--- src/rtl/ht16k33_sequencer.sv ---
// ht16k33_sequencer: drives an I2C master to initialise an HT16K33 LED driver and
// to write four hex digits (with decimal points) to a 4-digit 7-segment backpack.
// Optional feature macro: SEVSEG_COLON_EN adds a 'colon' input mapped to display byte b4.
module ht16k33_sequencer #(
    parameter int         CLK_FREQ      = 27_000_000,
    parameter int         BOOT_DELAY_US = 1000,
    parameter logic [6:0] SLAVE_ADDR    = 7'h70,
    parameter logic [3:0] BRIGHTNESS    = 4'hF
) (
    input  logic        clk,
    input  logic        reset,
    input  logic [15:0] digits,
    input  logic [3:0]  dp,
`ifdef SEVSEG_COLON_EN
    input  logic        colon,
`endif
    input  logic        update,
    output logic        busy,
    output logic        enable,
    output logic        transaction,
    output logic        rd_wr,
    output logic [7:0]  i2c_atomic,
    output logic [6:0]  slave_addr,
    output logic [7:0]  data_out,
    input  logic        ready
);

    // I2C master atom codes
    localparam logic [7:0] MY_I2C_IDLE  = 8'h00;
    localparam logic [7:0] MY_I2C_START = 8'h01;
    localparam logic [7:0] MY_I2C_WRITE = 8'h02;
    localparam logic [7:0] MY_I2C_STOP  = 8'h03;

    localparam logic [31:0] BOOT_CYCLES = 32'(CLK_FREQ / 1_000_000 * BOOT_DELAY_US);

    typedef enum logic [2:0] {
        ST_BOOT,
        ST_ISSUE,
        ST_WAIT_LO,
        ST_WAIT_HI,
        ST_NEXT,
        ST_IDLE
    } state_t;

    state_t      state_q, state_d;
    logic [3:0]  step_q, step_d;
    logic        frame_q, frame_d;
    logic [31:0] boot_cnt_q, boot_cnt_d;
    logic        pending_q, pending_d;
    logic [15:0] sh_digits_q, sh_digits_d;
    logic [3:0]  sh_dp_q, sh_dp_d;
    logic        sh_colon_q, sh_colon_d;

    logic [7:0]  cur_atom;
    logic [7:0]  cur_data;
    logic [7:0]  colon_byte;
    logic [3:0]  last_step;

    // hex nibble to active-high segments {dp,g,f,e,d,c,b,a}
    function automatic logic [7:0] seg(input logic [3:0] h, input logic p);
        logic [6:0] s;
        case (h)
            4'h0: s = 7'h3F; 4'h1: s = 7'h06; 4'h2: s = 7'h5B; 4'h3: s = 7'h4F;
            4'h4: s = 7'h66; 4'h5: s = 7'h6D; 4'h6: s = 7'h7D; 4'h7: s = 7'h07;
            4'h8: s = 7'h7F; 4'h9: s = 7'h6F; 4'hA: s = 7'h77; 4'hB: s = 7'h7C;
            4'hC: s = 7'h39; 4'hD: s = 7'h5E; 4'hE: s = 7'h79; default: s = 7'h71;
        endcase
        return {p, s};
    endfunction

`ifdef SEVSEG_COLON_EN
    assign sh_colon_d = (state_q == ST_IDLE && (update || pending_q)) ? colon : sh_colon_q;
    assign colon_byte = sh_colon_q ? 8'h02 : 8'h00;
`else
    assign sh_colon_d = 1'b0;
    assign colon_byte = 8'h00;
`endif

    assign last_step = frame_q ? 4'd12 : 4'd8;

    // Atom and byte for the current step of the active program (init or frame).
    // Frame bytes: b0 carries the low digit nibble, b8 the high nibble.
    always_comb begin
        cur_atom = MY_I2C_STOP;
        cur_data = 8'h00;
        if (!frame_q) begin
            case (step_q)
                4'd0, 4'd3, 4'd6: cur_atom = MY_I2C_START;
                4'd1: begin cur_atom = MY_I2C_WRITE; cur_data = 8'h21; end
                4'd4: begin cur_atom = MY_I2C_WRITE; cur_data = 8'h81; end
                4'd7: begin cur_atom = MY_I2C_WRITE; cur_data = {4'hE, BRIGHTNESS}; end
                default: cur_atom = MY_I2C_STOP;
            endcase
        end else begin
            if (step_q == 4'd0) begin
                cur_atom = MY_I2C_START;
            end else if (step_q == 4'd12) begin
                cur_atom = MY_I2C_STOP;
            end else begin
                cur_atom = MY_I2C_WRITE;
                case (step_q)
                    4'd2:    cur_data = seg(sh_digits_q[3:0],   sh_dp_q[0]);
                    4'd4:    cur_data = seg(sh_digits_q[7:4],   sh_dp_q[1]);
                    4'd6:    cur_data = colon_byte;
                    4'd8:    cur_data = seg(sh_digits_q[11:8],  sh_dp_q[2]);
                    4'd10:   cur_data = seg(sh_digits_q[15:12], sh_dp_q[3]);
                    default: cur_data = 8'h00;
                endcase
            end
        end
    end

    // Next-state logic and the one-cycle command strobe
    always_comb begin
        state_d     = state_q;
        step_d      = step_q;
        frame_d     = frame_q;
        boot_cnt_d  = boot_cnt_q;
        pending_d   = pending_q | update;
        sh_digits_d = sh_digits_q;
        sh_dp_d     = sh_dp_q;
        i2c_atomic  = MY_I2C_IDLE;
        data_out    = 8'h00;
        case (state_q)
            ST_BOOT: begin
                if (boot_cnt_q + 32'd1 >= BOOT_CYCLES) begin
                    boot_cnt_d = '0;
                    step_d     = '0;
                    frame_d    = 1'b0;
                    state_d    = ST_ISSUE;
                end else begin
                    boot_cnt_d = boot_cnt_q + 32'd1;
                end
            end
            ST_ISSUE: begin
                if (ready) begin
                    i2c_atomic = cur_atom;
                    data_out   = cur_data;
                    state_d    = ST_WAIT_LO;
                end
            end
            ST_WAIT_LO: if (!ready) state_d = ST_WAIT_HI;
            ST_WAIT_HI: if (ready)  state_d = ST_NEXT;
            ST_NEXT: begin
                if (step_q == last_step) begin
                    step_d  = '0;
                    state_d = ST_IDLE;
                end else begin
                    step_d  = step_q + 4'd1;
                    state_d = ST_ISSUE;
                end
            end
            ST_IDLE: begin
                if (update || pending_q) begin
                    sh_digits_d = digits;
                    sh_dp_d     = dp;
                    pending_d   = 1'b0;
                    frame_d     = 1'b1;
                    step_d      = '0;
                    state_d     = ST_ISSUE;
                end
            end
            default: state_d = ST_BOOT;
        endcase
    end

    // State and shadow registers
    always_ff @(posedge clk or posedge reset) begin
        if (reset) begin
            state_q     <= ST_BOOT;
            step_q      <= '0;
            frame_q     <= 1'b0;
            boot_cnt_q  <= '0;
            pending_q   <= 1'b0;
            sh_digits_q <= '0;
            sh_dp_q     <= '0;
            sh_colon_q  <= 1'b0;
        end else begin
            state_q     <= state_d;
            step_q      <= step_d;
            frame_q     <= frame_d;
            boot_cnt_q  <= boot_cnt_d;
            pending_q   <= pending_d;
            sh_digits_q <= sh_digits_d;
            sh_dp_q     <= sh_dp_d;
            sh_colon_q  <= sh_colon_d;
        end
    end

    assign transaction = (state_q != ST_BOOT) && (state_q != ST_IDLE) && (cur_atom != MY_I2C_STOP);
    assign busy        = !(state_q == ST_IDLE && !pending_q);
    assign enable      = !reset;
    assign rd_wr       = 1'b0;
    assign slave_addr  = SLAVE_ADDR;

endmodule
--- config.mk ---
export PLATFORM = asap7
export DESIGN_NAME = ht16k33_sequencer
export DESIGN_NICKNAME = d
export VERILOG_FILES = /design/src/rtl/ht16k33_sequencer.sv
export SDC_FILE = /design/constraint.sdc
export NUM_CORES = 1
export LEC_CHECK = 0
export ABC_CLOCK_PERIOD_IN_PS = 460
export BUFFER_PORTS_ARGS = -buffer_cell BUFx2_ASAP7_75t_R
export CORE_AREA = 1 1 11.5 11.7
export CORNER = WC
export CTS_CLUSTER_DIAMETER = 5
export DETAILED_ROUTE_END_ITERATION = 7
export DIE_AREA = 0 0 12.5 12.7
export PLACE_DENSITY = 0.74
export SLEW_MARGIN = 30
export SYNTH_ARGS = -nofsm -noshare
export SYNTH_HDL_FRONTEND = slang
export SYNTH_SLANG_ARGS = --single-unit
--- constraint.sdc ---
# times in ps, capacitances in fF
create_clock -name clk -period 460 [get_ports clk]
set_input_delay 46 -clock clk [delete_from_list [all_inputs] [get_ports clk]]
set_output_delay 46 -clock clk [all_outputs]
set_load 2 [all_outputs]
; ---- Word level (Yosys, flattened, before mapping)
; Memory sizes are Yosys's and may differ from the RTL's.
; Cells that the tools add are included.
[classes]
addsub = 2
n_lt_le_gt_ge = 1
n_eq_ne = 22
n_mux = 31
bitwise = 1
reduce_logical = 18
[ops]
columns = operator, n
row1 = 2-to-1 mux 8 bit, 8
row2 = "adder 32 x 1 -> 32 bit, second input constant", 1
row3 = "greater-or-equal comparator 32 x 15 -> 1 bit, second input constant", 1
row4 = 2-to-1 mux 32 bit, 1
row5 = case mux 8 bit (4 select lines), 1
row6 = case mux 8 bit (3 select lines), 1
row7 = 2-to-1 mux 3 bit, 7
row8 = case mux 3 bit (6 select lines), 1
row9 = "== test 4 x 3 -> 1 bit, second input constant", 3
row10 = "== test 4 bit, second input constant", 3
row11 = 2-to-1 mux 4 bit, 3
row12 = case mux 4 bit (3 select lines), 1
row13 = "inequality test 2 bit, second input constant", 5
row14 = "== test 4 x 2 -> 1 bit, second input constant", 2
row15 = "inequality test 8 x 2 -> 1 bit, second input constant", 1
row16 = "== test 3 x 2 -> 1 bit, second input constant", 2
row17 = "== test 3 bit, second input constant", 2
row18 = AND reduction 3 bit, 2
row19 = nonzero test 3 bit, 2
row20 = OR reduction 3 bit, 2
row21 = 2-to-1 mux 1 bit, 5
row22 = AND reduction 5 bit, 1
row23 = "adder 4 x 1 -> 4 bit, second input constant", 1
row24 = "== test 4 x 1 -> 1 bit, second input constant", 1
row25 = 14 further kinds, 18
[word_totals]
register_bits = 61
romBits = 448
input_bits = 24
output_inout_bits = 27
word_cells = 86
memories = 4
[mem_list]
columns = name, words, word_bits, rd, rd_clocked_by_memory_dff, wr, line_no
row1 = (name not given), 16, 7, 1, 0, 0, 62  ; case (h)
row2 = (name not given), 16, 7, 1, 0, 0, 62
row3 = (name not given), 16, 7, 1, 0, 0, 62
row4 = (name not given), 16, 7, 1, 0, 0, 62

; ---- Logic depth before layout (Yosys ltp)
; Gate-level depths: netlist of the first run.
[depth]
word_depth = 7
depth_mapped = 9

; ---- Worst setup path after synthesis of the first run
; Ideal clock, no wire load.
[synth_timing]
path_kind = reg2reg
startpoint = reg boot_cnt_q[0]
endpoint = reg boot_cnt_q[14]
arrival_ps = 477.1
slack_ps = -51.1
stages_incl_launch_ff = 10
synth_period_minus_slack_ps = 511.1
cell_sequence = DFFASRHQNx1 OR4x1 BUFx2 NOR3x1 OA22x2 OA211x2 BUFx6f BUFx3 AO21x1 OA21x2
[synth_via]
elab_chain_cells = 3
[synth_lines]
columns = item, line_no
row1 = start: declaration, 48  ; logic [31:0] boot_cnt_q, boot_cnt_d;
row2 = start signal: assignment, 182  ; boot_cnt_q <= boot_cnt_d;
row3 = adder 32 x 1 -> 32 bit *, "126, 132"
row4 = greater-or-equal comparator 32 x 15 -> 1 bit, 126  ; if (boot_cnt_q + 32'd1 >= BOOT_CYCLES) begin
row5 = 2-to-1 mux 32 bit *, 126
; Mark *: on every way between the ends. The rest lies on a longest branch, timed or not.
; A chain may end at the register's enable or synchronous reset.

; ---- Worst setup path after layout of the first run
[layout_timing]
startpoint = reg sh_digits_q[12]
endpoint = out data_out[0]
[layout_via]
elab_chain_cells = 7
[layout_lines]
columns = item, line_no
row1 = start: declaration, 50  ; logic [15:0] sh_digits_q, sh_digits_d;
row2 = start signal: assignment, 184  ; sh_digits_q <= sh_digits_d;
row3 = memory (16 x 7 bit), -
row4 = case mux 8 bit (4 select lines), 101  ; case (step_q)
row5 = 2-to-1 mux 8 bit, 97  ; end else if (step_q == 4'd12) begin
row6 = 2-to-1 mux 8 bit, 95  ; if (step_q == 4'd0) begin
row7 = 2-to-1 mux 8 bit, 86  ; if (!frame_q) begin
row8 = 2-to-1 mux 8 bit, 136  ; if (ready) begin
row9 = 2-to-1 mux 8 bit, 124  ; case (state_q)
row10 = end: declaration, 24  ; output logic [7:0] data_out,
; No other way between the ends.

==> results of run 1 <==
-- worst paths after layout --
path,start,to,slack (ps),depth (start not counted)
min,dp[0],sh_dp_q[0]$_DFFE_PP0P_,8,3
min in group asynchronous,reset,sh_digits_q[9]$_DFFE_PP0P_,31,5
max,sh_digits_q[12]$_DFFE_PP0P_,data_out[0],-115,7
max in group asynchronous,reset,sh_digits_q[8]$_DFFE_PP0P_,300,7
max reg2reg,boot_cnt_q[7]$_DFFE_PP0P_,state_q[2]$_DFFE_PP0P_,-35,7
min reg2reg,pending_q$_DFF_PP0_,pending_q$_DFF_PP0_,103,1
-- synth_stat cells (2+ instances only) --
master,count
INVx1,51
NAND2x1,39
AO32x1,7
OR2x2,5
XOR2x2,4
AND2x2,17
OA31x2,3
BUFx3,4
NOR2x1,11
XNOR2x2,6
AND4x1,12
AO21x1,51
OR3x1,35
DFFASRHQNx1,44
AOI21x1,3
MAJx2,4
AO33x2,4
AO221x1,4
OR4x1,15
NOR3x1,2
BUFx6f,3
AND3x1,15
OAI21x1,4
OR5x1,2
OA21x2,38
OA211x2,18
AO22x1,3
BUFx2,44
-- power breakdown --
part	total (mW)	leakage, nW	switching [mW]	internal (mW)
clock network	0.0546	14.4	0.0315	0.0231
registers	0.0646	98.4	0.00236	0.0622
logic	0.0438	862	0.0197	0.0232
total	0.163	975	0.0536	0.108
-- worst reg2reg max path: stages, from the launching register on --
cell         delay [ps]
DFFASRHQNx1         106
OR4x2                92
OA31x2               43
OR5x1                64
OA211x2              73
BUFx6f               39
NOR2x2               16
AO32x1               39
-- layer usage --
| layer | up-vias | track usage (%) | part of all wire (%) |
|---|---|---|---|
| M7 | - | 0 | 0 |
| M6 | 0 | 0 | 0 |
| M5 | 0 | 2.42 | 2.6 |
| M4 | 45 | 2.39 | 9.5 |
| M3 | 285 | 18.7 | 52 |
| M2 | 2603 | 20.4 | 36 |
| M1 | 1929 | - | - |
-- through the flow --
step	utilization, %	hold WS [ps]	setup slack (ps)
3_5_place_dp	58.5	86.4	-17.2
4_1_cts	64.1	1.71	-123
2_1_floorplan	-	60.6	-45.4
6_report	66.8	7.59	-115
3_3_place_gp	58.5	86.2	-13.8
5_1_grt	66.8	0.796	-134
-- what timing repair did --
item,4_1_cts,5_1_grt
resized for setup,48,15
endpoints found under the setup margin,26,33
hold buffers,22,18
pin swaps,26,25
setup buffers,27,14
cloned,2,0
hold endpoints to repair,23,23
-- cell usage in the layout, fill, tap and decap left out, types with 6 or more instances in the layout --
master / count
AND3x1: 15
BUFx2: 145
OA211x2: 18
AO32x1: 7
AND4x1: 9
OA21x2: 38
OR4x1: 14
BUFx3: 28
TIEHIx1: 47
AND2x2: 17
AO21x1: 50
XNOR2x2: 6
NAND2x1: 39
DFFASRHQNx1: 44
INVx2: 9
NOR2x1: 10
TIELOx1: 11
OR3x1: 35
INVx1: 41
BUFx6f: 27
-- registers in the layout, summed over array words and instances, names as in the netlist --
signal and flops:
boot_cnt_q 15, frame_q 1, pending_q 1, sh_digits_q 16
sh_dp_q 4, state_q 3, step_q 4
-- kinds of logic after synthesis --
group	after synthesis	share of synthesized area, %
AO/OA/AOI/OAI	138	27.4
XOR/XNOR	10	2.98
adder cells (fa/ha/maj)	4	0.975
buffers and inverters	102	11.6
flip-flops	44	31.0
other	2	0.162
AND/OR/NAND/NOR	153	26.0
-- layout make-up --
type,instances,area [um^2],area share [%]
clock buffers,7,0.744,1.01
clock inverters,1,0.117,0.159
repair buffers,198,17.2,23.5
multi-input cells,305,31.4,42.8
inverters,51,2.39,3.26
flip-flops and latches,44,16.7,22.7
well taps,78,2.27,3.10
tie cells,58,2.54,3.46
==> impl_results.md, run 1 <==
* Detailed Routing Iterations Pass 1 at 4
* Post-synth top area share at a little over 30%
* Clock Skew at ~10 ps
* WP data required at just over 400 ps
* Yosys top cell by area: DFFASRHQNx1
* Fraction of layout cells with a size suffix above 1 at around half
* Max Cap Violations at 0
* CTS tree: done
* Startpoint Class: flip-flop
* H-tree levels at 2
* Final cell count without fillers at about 740
* GRT Residual Overflow at 0
* Worst IR Drop VDD at 1.24 mV
* Final GP Congestion at between 0.5 and 0.6
* DRT iter0 DRCs at roughly 110
* Placed cell count at 654
* Total Power at ~0.16 mW
* Cell variety after synth at 33
* Final HPWL DP at approximately 860 um
* Num ports at around 50
* CP max FO at 5
* Row cnt at 39
* Setup TNS at -1247 ps
* Synth async-reset ratio at 100%
* Slew Limit Headroom at 69.8%
* M4 Wirelength at roughly 110 um
* Clk slew on worst S/H paths at about 64 ps
* DR DRC count at 0
* CTS root buf: BUFx2
* Routed WL at 1.21 mm
* DP Area at roughly 64 um^2
* Power Density at ~2200 nW/um^2
* Main synth FF type: DFFASRHQNx1
* Die span in x at ~13 um
* Vias in the first global route at 4396
* Min-Delay Path Class: in -> reg
* Final worst-path cycle share at 125%
* Fmax at approximately 1700 MHz
* Port Buffers at 36
* Area added between synthesis and finish at 36.2%
* Final setup margin at -115 ps
* Nets at 687
* RSZ-0062 raised after global routing: true
* Leak pwr at approximately 970 nW
* Syn avg cell area at 0.119 um^2
* Violated checks: negative setup slack
* Fillers at about 540
* Largest stage delay on the critical path at approximately 130 ps
* Clk Latency, worst-skew pair at around 90 ps
* Post-Syn Instances at between 400 and 500
* M3 Wirelength at around 620 um
* First-pass GRT wire length at 1.92 mm
* Worst-margin pin slew at 96.6 ps
* DR WL/cell at 1.62 um
* Clock buffer depth at 2
* CP max stage cell: DFFASRHQNx1
* Die area at about 160 um^2
* CTS Buf Count at 5
* M2 WL at 435 um
* Outcome: finished, violations left
* Core Area at roughly 110 um^2
* CTS sink cnt at 44
* Part of the Yosys area used for sequential elements at ~31%
* Slew Limit Fails at 0
* Crit-path cells: BUFx3 -> OR3x1 -> AO21x1 -> AO32x1 -> OR4x1 -> OA211x2 -> BUFx6f
* Worst setup EP type: output port
* Total GRT Usage at 9.02%
* Chip height at about 13 um
* Ant. Diodes at 0
* Final hold vios at 0
* WS Path Type: reg -> out
* Largest cells by area after synthesis: DFFASRHQNx1, AO21x1, OA21x2, NAND2x1, BUFx2
* Drt via density at about 6.6
* DR vias at between 4000 and 5000
* Arrival @ worst endpoint at about 530 ps
* Yosys reg bits at 44
* Final instance area at 73.3 um^2
* Initial core utilization at roughly half
* Largest net degree at the start of global routing at 45
* Family with the most delay on the worst path: compound AO/OA/AOI/OAI gates
* Yosys warnings at 1
* WP buf/inv at 2
* Final setup vio count at 32
* Final ANT Viol Nets at 0
* Tmin final at around 580 ps
* Post-Syn Area at ~54 um^2
(Power assumes the default switching activity.)
==> inputs of run 2 (changes only) <==
--- a/config.mk
+++ b/config.mk
@@ -7,12 +7,12 @@
 export LEC_CHECK = 0
 export ABC_CLOCK_PERIOD_IN_PS = 460
 export BUFFER_PORTS_ARGS = -buffer_cell BUFx2_ASAP7_75t_R
-export CORE_AREA = 1 1 11.5 11.7
+export CORE_AREA = 1 1 11.2 11.4
 export CORNER = WC
-export CTS_CLUSTER_DIAMETER = 5
+export CTS_CLUSTER_DIAMETER = 20
 export DETAILED_ROUTE_END_ITERATION = 7
-export DIE_AREA = 0 0 12.5 12.7
-export PLACE_DENSITY = 0.74
+export DIE_AREA = 0 0 12.2 12.4
+export PLACE_DENSITY = 0.77
 export SLEW_MARGIN = 30
 export SYNTH_ARGS = -nofsm -noshare
 export SYNTH_HDL_FRONTEND = slang
==> run 2 against run 1 <==
Effect of this change: the flow still finishes with violations (negative setup slack); routed wire length up 0.83%; via count down 0.29%; fmax up 0.70%; sequential share of layout area up 0.45 points; worst hold slack better by 0.43 ps; cell count down 2.0%; register-to-register slack worse by 5 ps; critical path depth unchanged; power down 5.6%; sequential cell count unchanged; clock-buffer cell count down 1; sequential power about the same.
==> impl_results.md, run 2 (synthesis gave the netlist of run 1 again) <==
* Outcome: finished, violations left
* Violated checks: negative setup slack
* CTS Buf Count at 5 (unchanged)
* Worst reg2reg setup slack at -39 ps (-5 ps)
* Final GP Congestion at 0.607 (+4.4%)
* Most common cell after layout, fill and taps aside: BUFx2
* Final HPWL DP at 877 um (+2.1%)
* Fillers at 537 (unchanged)
* WS Path Type: reg -> out
* Final setup margin at -111 ps (+3.97 ps)
* CP max FO at 3 (-2)
* Tmin final at 571 ps (-3.97 ps)
* Clk slew on worst S/H paths at 69 ps (+4 ps)
* DRT iter0 DRCs at 165 (+56%)
* Total Power at 0.154 mW (-5.6%)
* Detailed Routing Iterations Pass 1 at 4 (unchanged)
* CTS root buf: BUFx2
* Die area at 151 um^2 (-4.7%)
* Row cnt at 38 (-2.6%)
* Clk Latency, worst-skew pair at 88 ps (about the same)
* Worst setup EP type: output port
* CTS tree: done
* Leak pwr at 959 nW (-1.6%)
* Worst IR Drop VDD at 1.48 mV (+20%)
* Capturing point of the worst reg2reg path: state_q[2]$_DFFE_PP0P_
* Chip height at 12.4 um (-2.4%)
* Drt via density at 6.67 (+1.8%)
* HP Start: dp[1]
* DR WL/cell at 1.67 um (+2.9%)
* First-pass GRT wire length at 1.91 mm (-0.10%)
* Nets at 674 (-1.9%)
* Final worst-path cycle share at 124% (-0.86 points)
* Slew Limit Headroom at 52.4% (-17 points)
* Clock buffer depth at 2 (unchanged)
* RSZ-0062 raised after global routing: true
* DR DRC count at 0 (unchanged)
* Worst r2r path cells at 8 (+1)
* Vias in the first global route at 4438 (+0.96%)
* DP Area at 64.3 um^2 (+0.27%)
* Arrival @ worst endpoint at 525 ps (-4 ps)
* Final ANT Viol Nets at 0 (unchanged)
* Hold EP: sh_dp_q[1]$_DFFE_PP0P_
* DR vias at 4848 (-0.29%)
* Num ports at 51 (unchanged)
* Total GRT Usage at 9.51% (+0.48 points)
* Worst-margin pin slew at 152 ps (+55.8 ps)
* Fraction of layout cells with a size suffix above 1 at 48.1% (-1.2 points)
* WHS Path Cells at 3 (unchanged)
* Core Area at 104 um^2 (-5.1%)
* CTS sink cnt at 44 (unchanged)
* Most frequent cells in the layout: BUFx2, AO21x1, TIEHIx1
* Ant. Diodes at 0 (unchanged)
* Largest registers: sh_digits_q (16), boot_cnt_q (15)
* GRT Residual Overflow at 0 (unchanged)
* Final cell count without fillers at 727 (-2.0%)
* Final setup vio count at 32 (unchanged)
* Number of flip-flops under the largest register name at 16 (unchanged)
* Routed WL at 1.22 mm (+0.83%)
* H-tree levels at 2 (unchanged)
* Initial core utilization at 51.7% (+2.6 points)
* Biggest register: sh_digits_q
* Final instance area at 71.9 um^2 (-1.9%)
* Area added between synthesis and finish at 33.5%
* Min-Delay Path Class: in -> reg
* Setup TNS at -1335 ps (-88.2 ps)
* Clock Skew at 11.4 ps (+1.63 ps)
* Largest net degree at the start of global routing at 35 (-22%)
* Max Cap Violations at 0 (unchanged)
* Power Density at 2140 nW/um^2 (-3.7%)
* Placed cell count at 656 (+0.31%)
* Die span in x at 12.2 um (-2.4%)
* Slew Limit Fails at 0 (unchanged)
* Port Buffers at 36 (unchanged)
* Post-layout util at 69.0% (+2.2 points)
* Fmax at 1750 MHz (+0.70%)
* Startpoint Class: flip-flop
* WP data required at 414 ps (about the same)
* Final hold vios at 0 (unchanged)
* Crit Reg-Reg Startpoint: boot_cnt_q[3]$_DFFE_PP0P_
## run 2: changes by cell type in the layout (fill, tap and decap cells not counted), sizes merged
cell  before  now
BUF      205  191
INV       52   53
## run 2: what timing repair did
item	4_1_cts	5_1_grt
setup endpoints to repair	23	33
gates cloned	3	0
resized for setup	38	36
pin swaps	25	21
hold buffers	24	9
hold endpoints to repair	33	9
setup buffers	15	14
## run 2: worst max path at each step
stage,from,to,slack [ps],cells after the start
after floorplan,boot_cnt_q[0]$_DFFE_PP0P_,boot_cnt_q[8]$_DFFE_PP0P_,-45,8
after global placement,sh_digits_q[3]$_DFFE_PP0P_,data_out[0],-9,7
after detailed placement,boot_cnt_q[3]$_DFFE_PP0P_,boot_cnt_q[5]$_DFFE_PP0P_,-17,8
after CTS,sh_digits_q[1]$_DFFE_PP0P_,data_out[0],-111,7
after global routing,sh_digits_q[3]$_DFFE_PP0P_,data_out[0],-130,7
final,sh_digits_q[5]$_DFFE_PP0P_,data_out[0],-111,7
## run 2: per-layer routing
metal  GRT usage [%]  part of all wire [%]  vias up  routed length (um)
M7                 0                     0        -                   0
M3              20.6                    52      300                 633
M2              20.8                    35     2606                 421
M4              2.29                   9.8       38                 119
M1                 -                     -     1904                   -
M5              2.46                   3.4        0                  41
M6                 0                     0        0                   0
## run 2: through the flow
stage	setup slack [ps]	hold slack, ps
floorplan	-45.4	60.6
global placement	-9.42	72.3
detailed placement	-17.3	73.1
CTS	-111	0.136
global route	-130	1.29
finish	-111	8.02
## run 2: power by group
| group | internal [mW] | switching (mW) | total (mW) | leakage (nW) |
|---|---|---|---|---|
| Sequential | 0.0622 | 0.00262 | 0.0649 | 98.4 |
| Combinational | 0.0213 | 0.0192 | 0.0413 | 850 |
| Clock | 0.0166 | 0.0311 | 0.0476 | 10.8 |
## run 2: area by class of cell
class	instances	area (um^2)	share of cell area [%]
Timing Repair Buffer	185	16.1	22.4
Multi-Input combinational cell	305	31.2	43.4
Sequential cell	44	16.7	23.2
Inverter	51	2.43	3.39
Clock inverter	2	0.175	0.243
Clock buffer	6	0.539	0.750
Tap cell	76	2.22	3.08
Tie cell	58	2.54	3.53
## run 2: critical path: stages, from the launching register on
cell and delay (ps):
DFFASRHQNx1 125, BUFx6f 41, XOR2x2 39, OA21x2 36
OA211x2 49, OR4x1 58, OA211x2 59, BUFx6f 30
==> inputs of run 3 (changes only) <==
--- a/config.mk
+++ b/config.mk
@@ -7,12 +7,15 @@
 export LEC_CHECK = 0
 export ABC_CLOCK_PERIOD_IN_PS = 460
 export BUFFER_PORTS_ARGS = -buffer_cell BUFx2_ASAP7_75t_R
-export CORE_AREA = 1 1 11.2 11.4
+export CELL_PAD_IN_SITES_DETAIL_PLACEMENT = 0
+export CELL_PAD_IN_SITES_GLOBAL_PLACEMENT = 1
+export CORE_AREA = 1 1 12.6 12.8
 export CORNER = WC
+export CTS_BUF_LIST = BUFx16f_ASAP7_75t_R
 export CTS_CLUSTER_DIAMETER = 20
 export DETAILED_ROUTE_END_ITERATION = 7
-export DIE_AREA = 0 0 12.2 12.4
-export PLACE_DENSITY = 0.77
+export DIE_AREA = 0 0 13.6 13.8
+export PLACE_DENSITY_LB_ADDON = 0.1
 export SLEW_MARGIN = 30
 export SYNTH_ARGS = -nofsm -noshare
 export SYNTH_HDL_FRONTEND = slang
==> run 3 against run 2 <==
Effect of this change: the run still ends with negative setup slack unresolved; largest cell class unchanged; sequential power grew 1%; highest routed layer unchanged; worst hold slack gained 4.0 ps; first-iteration DRC count shrank 39%.
==> impl_results.md, run 3 (synthesis gave the netlist of run 1 again) <==
* Area added between synthesis and finish at 29.6%
* Core Area at 134 um^2 (+29%)
* M2 WL at 480 um (+14%)
* Final GP Congestion at 0.536 (-12%)
* Final setup vio count at 27 (-16%)
* M3 Wirelength at 620 um (-2.1%)
* Chip height at 13.8 um (+11%)
* Worst-margin pin slew at 121 ps (-31.5 ps)
* CP max stage cell: DFFASRHQNx1
* Hold_buf cts at 0 (-100%)
* GRT Residual Overflow at 0 (unchanged)
* Slew Limit Fails at 0 (unchanged)
* CTS tree: done
* Violated checks: negative setup slack
* Clock Skew at 3.89 ps (-7.54 ps)
* Final setup margin at -64.0 ps (+47.1 ps)
* CTS root buf: BUFx16f
* Worst IR Drop VDD at 1.85 mV (+25%)
* DR vias at 4531 (-6.5%)
* Post-layout util at 52.0% (-17 points)
* CP most frequent cell: OA211x2
* WS Path Type: reg -> out
* Worst r2r path cells at 7 (-1)
* Startpoint Class: flip-flop
* Final hold vios at 0 (unchanged)
* Leak pwr at 910 nW (-5.2%)
* Die area at 188 um^2 (+24%)
* DR WL/cell at 1.72 um (+2.9%)
* Final worst-path cycle share at 114% (-10 points)
* Vias in the first global route at 4303 (-3.0%)
* Final ANT Viol Nets at 0 (unchanged)
* Worst slack, placed at -25.3 ps (-8.03 ps)
* Outcome: finished, violations left
* Largest stage delay on the critical path at 112 ps (-13 ps)
* Largest net degree at the start of global routing at 32 (-8.6%)
* Row cnt at 43 (+13%)
* Final HPWL DP at 922 um (+5.1%)
* Hold Slack at 12.0 ps (+4.03 ps)
* Most common cell after layout, fill and taps aside: BUFx2
* RSZ-0062 raised after global routing: true
* Fillers at 782 (+46%)
* Crit path depth at 7 (unchanged)
* Drt via density at 6.49 (-2.7%)
* Min-Delay Path Class: in -> async
* CP max FO at 6 (+3)
* Max Cap Violations at 0 (unchanged)
* Slew Limit Headroom at 62.2% (+9.8 points)
* Die span in x at 13.6 um (+11%)
* CTS sink cnt at 44 (unchanged)
* Detailed Routing Iterations Pass 1 at 4 (unchanged)
* Tmin final at 524 ps (-47.1 ps)
* DR DRC count at 0 (unchanged)
* Number of flip-flops under the largest register name at 16 (unchanged)
* Ant. Diodes at 0 (unchanged)
* Num ports at 51 (unchanged)
* Total GRT Usage at 7.97% (-1.5 points)
* Clk slew on worst S/H paths at 17 ps (-52 ps)
* WP data required at 414 ps (about the same)
* Routed WL at 1.20 mm (-1.2%)
* Total Power at 0.202 mW (+31%)
* Power Density at 2890 nW/um^2 (+35%)
* Biggest register: sh_digits_q
* Fraction of layout cells with a size suffix above 1 at 44.4% (-3.6 points)
* Clk Latency, worst-skew pair at 57 ps (-30 ps)
* Clock buffer depth at 2 (unchanged)
* Worst setup EP type: output port
* Initial core utilization at 40.1% (-12 points)
* Largest registers: sh_digits_q (16), boot_cnt_q (15)
* Port Buffers at 36 (unchanged)
* First-pass GRT wire length at 1.96 mm (+2.6%)
* Crit-path cells: INVx1 -> OR3x1 -> AO21x1 -> OA211x2 -> OR4x1 -> OA211x2 -> BUFx6f
* M4 Wirelength at 65 um (-45%)
* WP buf/inv at 2 (unchanged)
* Arrival @ worst endpoint at 478 ps (-47 ps)
* Family with the most delay on the worst path: compound AO/OA/AOI/OAI gates
* Setup TNS at -650 ps (+685 ps)
* H-tree levels at 2 (unchanged)
* CTS Buf Count at 5 (unchanged)
* Nets at 635 (-5.8%)
* Fmax at 1910 MHz (+9.0%)
* Most frequent cells in the layout: BUFx2, AO21x1, TIEHIx1
* DRT iter0 DRCs at 101 (-39%)
run 3: metrics by stage:
stage	instance area (um^2)	std cells
2_1_floorplan	56.6	509
3_3_place_gp	64.6	663
3_5_place_dp	64.6	663
4_1_cts	68.7	691
5_1_grt	69.8	698
6_report	69.8	698
run 3: what timing repair did:
action	CTS	global route
pin swaps	15	12
gates resized for setup	24	29
endpoints found under the hold margin	0	0
setup buffers	19	8
gates cloned	1	0
endpoints found under the setup margin	27	33
run 3: final cells by class:
| type | instances | area, um^2 | area share, % |
|---|---|---|---|
| multi-input combinational | 305 | 31.2 | 44.6 |
| sequential | 44 | 16.7 | 23.9 |
| timing repair buffer | 146 | 12.7 | 18.3 |
| tie | 58 | 2.54 | 3.63 |
| tap | 86 | 2.51 | 3.59 |
| inverter | 51 | 2.36 | 3.38 |
| clock buffer | 5 | 1.60 | 2.30 |
| clock inverter | 3 | 0.219 | 0.313 |
run 3: final timing paths:
kind	start	end	slack [ps]
worst min-delay path	reset	boot_cnt_q[1]$_DFFE_PP0P_	12
worst min register to register	sh_dp_q[2]$_DFFE_PP0P_	sh_dp_q[2]$_DFFE_PP0P_	104
worst max-delay path	sh_digits_q[10]$_DFFE_PP0P_	data_out[0]	-64
min in group clk	digits[5]	sh_digits_q[5]$_DFFE_PP0P_	24
worst max register to register	boot_cnt_q[7]$_DFFE_PP0P_	state_q[2]$_DFFE_PP0P_	-27
max in group asynchronous	reset	sh_digits_q[2]$_DFFE_PP0P_	317
run 3: worst register-to-register path, stage by stage, from the launching register on:
cell and delay, ps:
DFFASRHQNx1 91, OR4x2 93, OA31x2 44, OR5x1 64, OA211x2 73, BUFx6f 40, NOR2x2 15, AO32x1 36
run 3: per-layer routing:
metal	track usage (%)	vias to the layer above	part of all wire, %
M3	16.9	165	52
M4	2.03	40	5.4
M6	0	0	0
M7	0	-	0
M1	-	1826	-
M2	17.8	2500	40
M5	1.95	0	2.8
run 3: report_power, final:
| part | total, mW | switching, mW | internal, mW |
|---|---|---|---|
| logic | 0.0378 | 0.0184 | 0.0186 |
| registers | 0.0656 | 0.00239 | 0.0631 |
| clock network | 0.0983 | 0.0376 | 0.0606 |
